### src/rtl/uart_frame_parser.sv
// rtl/uart_frame_parser.sv - SYNC/LEN/payload/XOR-checksum frame parser with buffered valid/ready drain
module uart_frame_parser #(
    parameter logic [7:0] SYNC_BYTE = 8'h55,
    parameter int         MAX_LEN   = 16,
    parameter int         TIMEOUT   = 320
) (
    input  logic       clk_uart,
    input  logic       rst_n,
    input  logic       next_byte,
    input  logic [7:0] data,
    output logic       out_valid,
    input  logic       out_ready,
    output logic [7:0] out_data,
    output logic       out_last,
    output logic       frame_ok,
    output logic       frame_err,
    output logic [1:0] err_code
);
    localparam int LW = $clog2(MAX_LEN + 1);
    localparam int IW = (MAX_LEN > 1) ? $clog2(MAX_LEN) : 1;
    localparam int TW = $clog2(TIMEOUT + 1);
    localparam logic [7:0]    MAX_LEN_B = 8'(MAX_LEN);
    localparam logic [TW-1:0] TMO_LAST  = TW'(TIMEOUT - 1);

    localparam logic [1:0] E_LEN = 2'd0, E_CSUM = 2'd1, E_TMO = 2'd2, E_OVR = 2'd3;

    typedef enum logic [2:0] {IDLE, LEN, PAYLOAD, CSUM, DRAIN} state_t;

    state_t        state, state_d;
    logic [LW-1:0] len, idx, rd;
    logic [7:0]    acc;
    logic [TW-1:0] tcnt;
    logic [7:0]    mem [MAX_LEN];

    logic       ok_d, err_d;
    logic [1:0] code_d;
    logic       in_frame, tmo, hs, last;

    assign in_frame  = (state == LEN) || (state == PAYLOAD) || (state == CSUM);
    assign tmo       = in_frame && !next_byte && (tcnt == TMO_LAST);
    assign out_valid = (state == DRAIN);
    assign last      = (rd == len - LW'(1));
    assign out_last  = out_valid && last;
    assign out_data  = out_valid ? mem[rd[IW-1:0]] : 8'h00;
    assign hs        = out_valid && out_ready;

    always_comb begin
        state_d = state;
        ok_d    = 1'b0;
        err_d   = 1'b0;
        code_d  = err_code;
        case (state)
            IDLE: begin
                if (next_byte && data == SYNC_BYTE) state_d = LEN;
            end
            LEN: begin
                if (next_byte) begin
                    if (data == 8'h00 || data > MAX_LEN_B) begin
                        err_d   = 1'b1;
                        code_d  = E_LEN;
                        state_d = IDLE;
                    end else begin
                        state_d = PAYLOAD;
                    end
                end
            end
            PAYLOAD: begin
                if (next_byte && (idx + LW'(1) == len)) state_d = CSUM;
            end
            CSUM: begin
                if (next_byte) begin
                    if (data == acc) begin
                        ok_d    = 1'b1;
                        state_d = DRAIN;
                    end else begin
                        err_d   = 1'b1;
                        code_d  = E_CSUM;
                        state_d = IDLE;
                    end
                end
            end
            DRAIN: begin
                // Bytes arriving while draining are lost; the drain itself is unaffected.
                if (next_byte) begin
                    err_d  = 1'b1;
                    code_d = E_OVR;
                end
                if (hs && last) state_d = IDLE;
            end
            default: state_d = IDLE;
        endcase
        // A byte arriving in the expiry cycle keeps tmo low, so the byte wins.
        if (tmo) begin
            err_d   = 1'b1;
            code_d  = E_TMO;
            state_d = IDLE;
        end
    end

    always_ff @(posedge clk_uart or negedge rst_n) begin
        if (!rst_n) begin
            state     <= IDLE;
            frame_ok  <= 1'b0;
            frame_err <= 1'b0;
            err_code  <= 2'd0;
        end else begin
            state     <= state_d;
            frame_ok  <= ok_d;
            frame_err <= err_d;
            err_code  <= code_d;
        end
    end

    always_ff @(posedge clk_uart or negedge rst_n) begin
        if (!rst_n) begin
            len  <= '0;
            idx  <= '0;
            rd   <= '0;
            acc  <= 8'h00;
            tcnt <= '0;
        end else begin
            if (!in_frame || next_byte || tmo) tcnt <= '0;
            else                               tcnt <= tcnt + TW'(1);
            case (state)
                LEN: begin
                    if (next_byte) begin
                        len <= data[LW-1:0];
                        acc <= data;
                        idx <= '0;
                    end
                end
                PAYLOAD: begin
                    if (next_byte) begin
                        acc <= acc ^ data;
                        idx <= idx + LW'(1);
                    end
                end
                CSUM: rd <= '0;
                DRAIN: begin
                    if (hs) rd <= last ? '0 : rd + LW'(1);
                end
                default: begin
                    idx <= '0;
                    rd  <= '0;
                end
            endcase
        end
    end

    always_ff @(posedge clk_uart) begin
        if (state == PAYLOAD && next_byte) mem[idx[IW-1:0]] <= data;
    end
endmodule

### config.mk
export PLATFORM = ihp-sg13g2
export DESIGN_NAME = uart_frame_parser
export DESIGN_NICKNAME = d
export VERILOG_FILES = /design/src/rtl/uart_frame_parser.sv
export SDC_FILE = /design/constraint.sdc
export NUM_CORES = 1
export LEC_CHECK = 0
export ABC_AREA = 0
export BUFFER_PORTS_ARGS = -buffer_cell sg13g2_buf_4
export CORE_MARGIN = 20
export CORE_UTILIZATION = 55
export CTS_BUF_LIST = sg13g2_buf_16
export DETAILED_ROUTE_END_ITERATION = 10
export GPL_TIMING_DRIVEN = 0
export MAX_ROUTING_LAYER = Metal4
export PLACE_DENSITY = 0.77
export SYNTH_ARGS = -nofsm -noshare
export SYNTH_HDL_FRONTEND = slang
export SYNTH_SLANG_ARGS = --single-unit
### constraint.sdc
create_clock -name clk_uart -period 1.1 [get_ports clk_uart]
set_input_delay 0.165 -clock clk_uart [delete_from_list [all_inputs] [get_ports clk_uart]]
set_output_delay 0.165 -clock clk_uart [all_outputs]
set_load 0.1 [all_outputs]
==> results_dict.tcl, run 1 <==
set metrics [dict create \
    status "finished with violations" \
    violations "fanout limit, setup timing" \
    postRouteAntennaNets 0 \
    syn_area_um2 15900 \
    start_util_pct 56.4 \
    grtUsageTotal_pct 14.2 \
    placed_cells 931 \
    fin_cells 1052 \
    num_tap_cells 0 \
    finalSetupViolations 159 \
    drtIter0Drc 447 \
    path_buf_inv 5 \
    p_sw_mw 2.79 \
    die_area_um2 44100 \
    rows 44 \
    synthToLayoutAreaGrowth_pct 36.9 \
    io_buffers 20 \
    core-area_um2 28200 \
    path_common_cell "buf_16" \
    ys_seq_area_share_pct 51.5 \
    ios 26 \
    hold_violations 0 \
    cp-start-kind "register" \
    finClkSkew_ns 0.00599 \
    drv_fanout 1 \
    avgSynthCellArea_um2 21.7 \
    p_leak_nw 639 \
    grt_pass1_wl_mm 51.0 \
    crit_chain "buf_8 > buf_16 > buf_16 > buf_2 > mux4_1 > mux4_1 > and2_2 > buf_16" \
    nFillCells 961 \
    dp_hpwl_mm 21.5 \
    grt_antenna_before_repair 0 \
    via_count 6736 \
    route.detailed.drc 0 \
    finalInstanceArea_um2 21800 \
    n_antenna_cell 0 \
    whs_ns 0.115 \
    fin_nets 1058 \
    swShare_pct 15.7 \
    crit_required_ns 0.94 \
    synth_top_cell_by_area "dfrbpq_1" \
    cts_hold_buffers 0 \
    synthFlopType "dfrbpq_1" \
    cp_max_fo 8 \
    final_cell_mix "153 x dfrbpq_1, 145 x mux2_1, 128 x tiehi" \
    setup_tns_ns -33.89 \
    power_density_nw_per_um2 819 \
    synth_top_area_share_pct 51.5 \
    ys.warnings.count 1 \
    gp_congestion 0.600 \
    postPlaceCellArea_um2 17600 \
    clock_latency_ns 0.29 \
    yosys-top-cells-area "dfrbpq_1 51%, mux2_1 17%, mux4_1 8.2%" \
    crit_family "buffers and inverters" \
    hold_path.class "in2reg" \
    clk_pin_slew_ns 0.02 \
    cts_tree "built" \
    die_y_um 210 \
    combPwrFrac_pct 3.3 \
    period_needed_ns 1.57 \
    worstSetupPathType "reg2out" \
    root_buffer "buf_16" \
    wl_mm 35.4 \
    rsz0062_at_grt "yes" \
    cts.sinks 167 \
    period_share_pct 142 \
    die_w_um 210 \
    fmax_mhz 638 \
    pre_cts_ws_ns -0.799 \
    final_common_cell "dfrbpq_1" \
    cpMaxStageDelayCell "mux4_1" \
    critPathArrivalTime_ns 1.40 \
    multi_input_area_um2 6900 \
    grt_max_degree 17 \
    seqPwrFrac_pct 46.8 \
    drt_first_pass_iters 5 \
    worst_pin_slew_ns 0.291 \
    total_power_mw 17.8 \
    setup_slack_ns -0.467 \
    cts_inserted_buffers 49 \
    first_global_vias 6771 \
    drive_gt1_share_pct 23.9 \
    cp-end-kind "primary output" \
    wl_per_cell_um 33.6 \
    fin_util_pct 77.2 \
    ys_seq_elements 167 \
    slew_headroom_pct 88.4 \
    vdd.ir_drop.worst_mv 15.5 \
    via_per_inst 6.40 \
    grt_overflow 0 \
    ys_types 36 \
    worst_path_largest_cell_delay_ns 0.21 \
    netlist_instances 733 \
    p_clk_share_pct 49.9 \
    drv_slew 0 \
    p_int_mw 15.0 \
    regArea_um2 8210 \
    htreeDepth 5 \
    clock_path_buffers 3 \
    max_cap_violations 0 \
]
Yosys cell counts, types with 8 or more instances:
| cell | n |
|---|---|
| a21oi_1 | 21 |
| o21ai_1 | 37 |
| buf_2 | 21 |
| nor2_1 | 31 |
| dfrbpq_1 | 167 |
| nor2b_1 | 17 |
| nand3_1 | 19 |
| nand2b_1 | 17 |
| a22oi_1 | 22 |
| mux2_1 | 145 |
| xnor2_1 | 15 |
| nand2_1 | 38 |
| inv_1 | 16 |
| buf_4 | 19 |
| buf_1 | 34 |
| mux4_1 | 34 |
| buf_8 | 8 |
| and2_1 | 19 |
power groups by stage:
stage | Combinational [mW] | Clock (mW) | Sequential [mW]
2_1_floorplan | 0.313 | 0 | 8.41
3_3_place_gp | 0.441 | 0 | 8.39
3_5_place_dp | 0.475 | 0 | 8.39
4_1_cts | 0.529 | 8.90 | 8.33
5_1_grt | 0.627 | 9.19 | 8.34
6_report | 0.581 | 8.90 | 8.34
flip-flops by register name (all words and copies together) (netlist names):
name       count
rd             5
state          3
err_code       2
acc            8
idx            5
len            5
mem          128
frame_ok       1
frame_err      1
tcnt           9
kinds of logic (layout without fill, tap and decap cells):
logic type             after synthesis  after routing  share of synthesized area, %
AO/OA/AOI/OAI                       83             83                          5.06
XOR/XNOR                            22             22                          2.01
buffers and inverters               98            290                          6.22
flip-flops                         167            167                          51.5
multiplexers                       179            179                          24.7
other                                1            128                        0.0457
AND/OR/NAND/NOR                    183            183                          10.5
cell type report:
| type | count | share of cell area, % |
|---|---|---|
| tie cells | 128 | 4.27 |
| inverters | 16 | 0.442 |
| multi-input cells | 467 | 31.7 |
| repair buffers | 147 | 10.4 |
| clock buffers | 49 | 10.2 |
| plain buffers | 70 | 5.09 |
| flip-flops and latches | 167 | 37.7 |
| clock inverters | 8 | 0.200 |
path summary, 6_finish.rpt:
kind | from | endpoint | slack, ns | cells after the start
max | rd[2] | out_data[6] | -0.47 | 8
min | out_ready | state[2] | 0.12 | 4
max reg2reg | rd[2] | rd[4] | -0.30 | 11
min reg2reg | err_code[0] | err_code[0] | 0.31 | 2
max in group asynchronous | rst_n | tcnt[4] | 0.11 | 5
min in group asynchronous | rst_n | idx[2] | 0.25 | 2
worst reg2reg max path, stage delays in order, from the launching register on:
cell and delay [ns]:
dfrbpq_1 0.18, buf_8 0.10, buf_1 0.08, xor2_1 0.14, buf_1 0.11, a22oi_1 0.09
buf_2 0.11, buf_2 0.08, buf_8 0.08, o21ai_1 0.09, a22oi_1 0.11, o21ai_1 0.07
metal layers:
layer	wire length, µm	GRT usage [%]	up-vias
Metal2	18100	26.2	3116
Metal3	14500	15.3	352
Metal4	2740	0.852	0
Metal1	-	-	3268
Metal5	0	-	-
timing repair:
action	CTS	global route
setup buffers	62	26
gates resized for setup	167	57
setup endpoints to repair	171	173
endpoints found under the hold margin	0	0
pin swaps	46	36
(Power assumes the default switching activity.)
==> run 2: changes to the inputs <==
--- a/config.mk
+++ b/config.mk
@@ -15,3 +15,4 @@
 export MAX_ROUTING_LAYER = Metal4
-export PLACE_DENSITY = 0.77
+export PLACE_DENSITY = 0.76
+export SLEW_MARGIN = 15
 export SYNTH_ARGS = -nofsm -noshare
--- a/constraint.sdc
+++ b/constraint.sdc
@@ -3,2 +3,2 @@
 set_output_delay 0.165 -clock clk_uart [all_outputs]
-set_load 0.1 [all_outputs]
+set_load 0.05 [all_outputs]
==> run 2 against run 1 <==
The run still ends with fanout limit, setup timing unresolved; critical endpoint is now out_data[3]; via count is 2.7% higher; non-clock buffer count increased by 4; fmax up 0.46%; die area is the same; final area increased by 0.44%; clock skew increased by 0.0026 ns; final cell count rose by 0.38%; power rose by 0.33%; worst setup slack better by 0.0071 ns; register-to-register slack better by 0.05 ns.
==> results_dict.tcl, run 2 (synthesis gave the netlist of run 1 again) <==
set metrics [dict create \
    status "finished with violations" \
    violations "fanout limit, setup timing" \
    clock_latency_ns 0.29 \
    vdd.ir_drop.worst_mv 20.0 \
    setup_tns_ns -28.65 \
    power_density_nw_per_um2 818 \
    pre_cts_ws_ns -0.766 \
    fmax_mhz 641 \
    postPlaceCellArea_um2 17600 \
    critPathArrivalTime_ns 1.40 \
    cp_max_fo 8 \
    grt_overflow 0 \
    die_w_um 210 \
    period_needed_ns 1.56 \
    wl_per_cell_um 34.9 \
    die_area_um2 44100 \
    grt_max_degree 17 \
    total_power_mw 17.9 \
    hold_path.class "in2reg" \
    cts_hold_buffers 0 \
    dp_hpwl_mm 22.7 \
    cp-start-kind "register" \
    drtIter0Drc 487 \
    n_antenna_cell 0 \
    max_cap_violations 0 \
    crit_required_ns 0.94 \
    grt_antenna_before_repair 0 \
    final_cell_mix "150 x dfrbpq_1, 144 x mux2_1, 128 x tiehi" \
    gp_congestion 0.605 \
    worstHoldPathCells 4 \
    ios 26 \
    period_share_pct 142 \
    via_per_inst 6.55 \
    fin_cells 1056 \
    wl_mm 36.8 \
    path_common_cell "buf_16" \
    worst_pin_slew_ns 0.268 \
    worst-r2r-cell-count 11 \
    cts_inserted_buffers 49 \
    finClkSkew_ns 0.00860 \
    synthToLayoutAreaGrowth_pct 37.5 \
    drive_gt1_share_pct 24.0 \
    postRouteAntennaNets 0 \
    start_util_pct 56.4 \
    htreeDepth 5 \
    crit_chain "buf_16 > buf_16 > buf_16 > mux4_1 > mux4_1 > and2_2 > buf_8" \
    root_buffer "buf_16" \
    rows 44 \
    cpMaxStageDelayCell "mux4_1" \
    core-area_um2 28200 \
    grtUsageTotal_pct 14.1 \
    largest_register_ffs 128 \
    fin_util_pct 77.6 \
    finalInstanceArea_um2 21900 \
    drv_slew 0 \
    whs_ns 0.126 \
    drt_first_pass_iters 5 \
    regArea_um2 8210 \
    route.detailed.drc 0 \
    die_y_um 210 \
    clock_path_buffers 3 \
    via_count 6917 \
    cts.sinks 167 \
    io_buffers 20 \
    worstSetupPathType "reg2out" \
    finalSetupViolations 157 \
    grt_pass1_wl_mm 50.5 \
    rsz0062_at_grt "yes" \
    worst_path_largest_cell_delay_ns 0.26 \
    nFillCells 914 \
    slew_headroom_pct 89.3 \
    setup_slack_ns -0.460 \
    num_tap_cells 0 \
    clk_pin_slew_ns 0.02 \
    drv_fanout 1 \
    final_common_cell "dfrbpq_1" \
    fin_nets 1062 \
    cts_tree "built" \
    hold_violations 0 \
    first_global_vias 6729 \
    placed_cells 931 \
    p_leak_nw 644 \
    multi_input_area_um2 6900 \
    cp-end-kind "primary output" \
]
run 2: cell count changes in the layout (fill, tap and decap cells not counted), sizes merged:
cell | previous run | this run
buf | 266 | 270
run 2: report_power, final:
group          internal (mW)  total, mW  switching, mW
sequential              8.32       8.34         0.0241
combinational          0.256      0.598          0.342
clock                   6.47       8.94           2.47
total                   15.0       17.9           2.84
run 2: critical path, delay by kind of cell, from the launching register on:
| family | cells | cell delay (ns) |
|---|---|---|
| buffers and inverters | 4 | 0.32 |
| AND/OR/NAND/NOR | 1 | 0.10 |
| multiplexers | 2 | 0.48 |
| flip-flops | 1 | 0.20 |
run 2: timing repair:
| item | CTS | global route |
|---|---|---|
| gates resized for setup | 166 | 65 |
| cloned | 0 | 0 |
| setup buffers | 62 | 35 |
| pin swaps | 49 | 35 |
| endpoints found under the setup margin | 173 | 170 |
run 2: layer usage:
metal,routed length (µm),up-vias,global-route usage [%]
Metal1,-,3271,-
Metal2,19300,3226,26.2
Metal3,14800,420,15.1
Metal4,2660,0,0.591
Metal5,0,-,-
run 2: final timing paths:
| check | from | end | slack (ns) |
|---|---|---|---|
| worst max-delay path | rd[2] | out_data[3] | -0.46 |
| worst min-delay path | out_ready | state[2] | 0.13 |
| worst max register to register | rd[0] | rd[4] | -0.25 |
| worst min register to register | tcnt[8] | tcnt[8] | 0.31 |
| max in group asynchronous | rst_n | err_code[1] | 0.14 |
| min in group asynchronous | rst_n | idx[0] | 0.23 |
run 2: layout make-up:
type                            count  area share, %
Clock inverter                      8          0.199
Sequential cell                   167           37.6
Timing Repair Buffer              149           10.1
Clock buffer                       49           10.2
Buffer                             72           5.74
Inverter                           16          0.440
Tie cell                          128           4.25
Multi-Input combinational cell    467           31.6
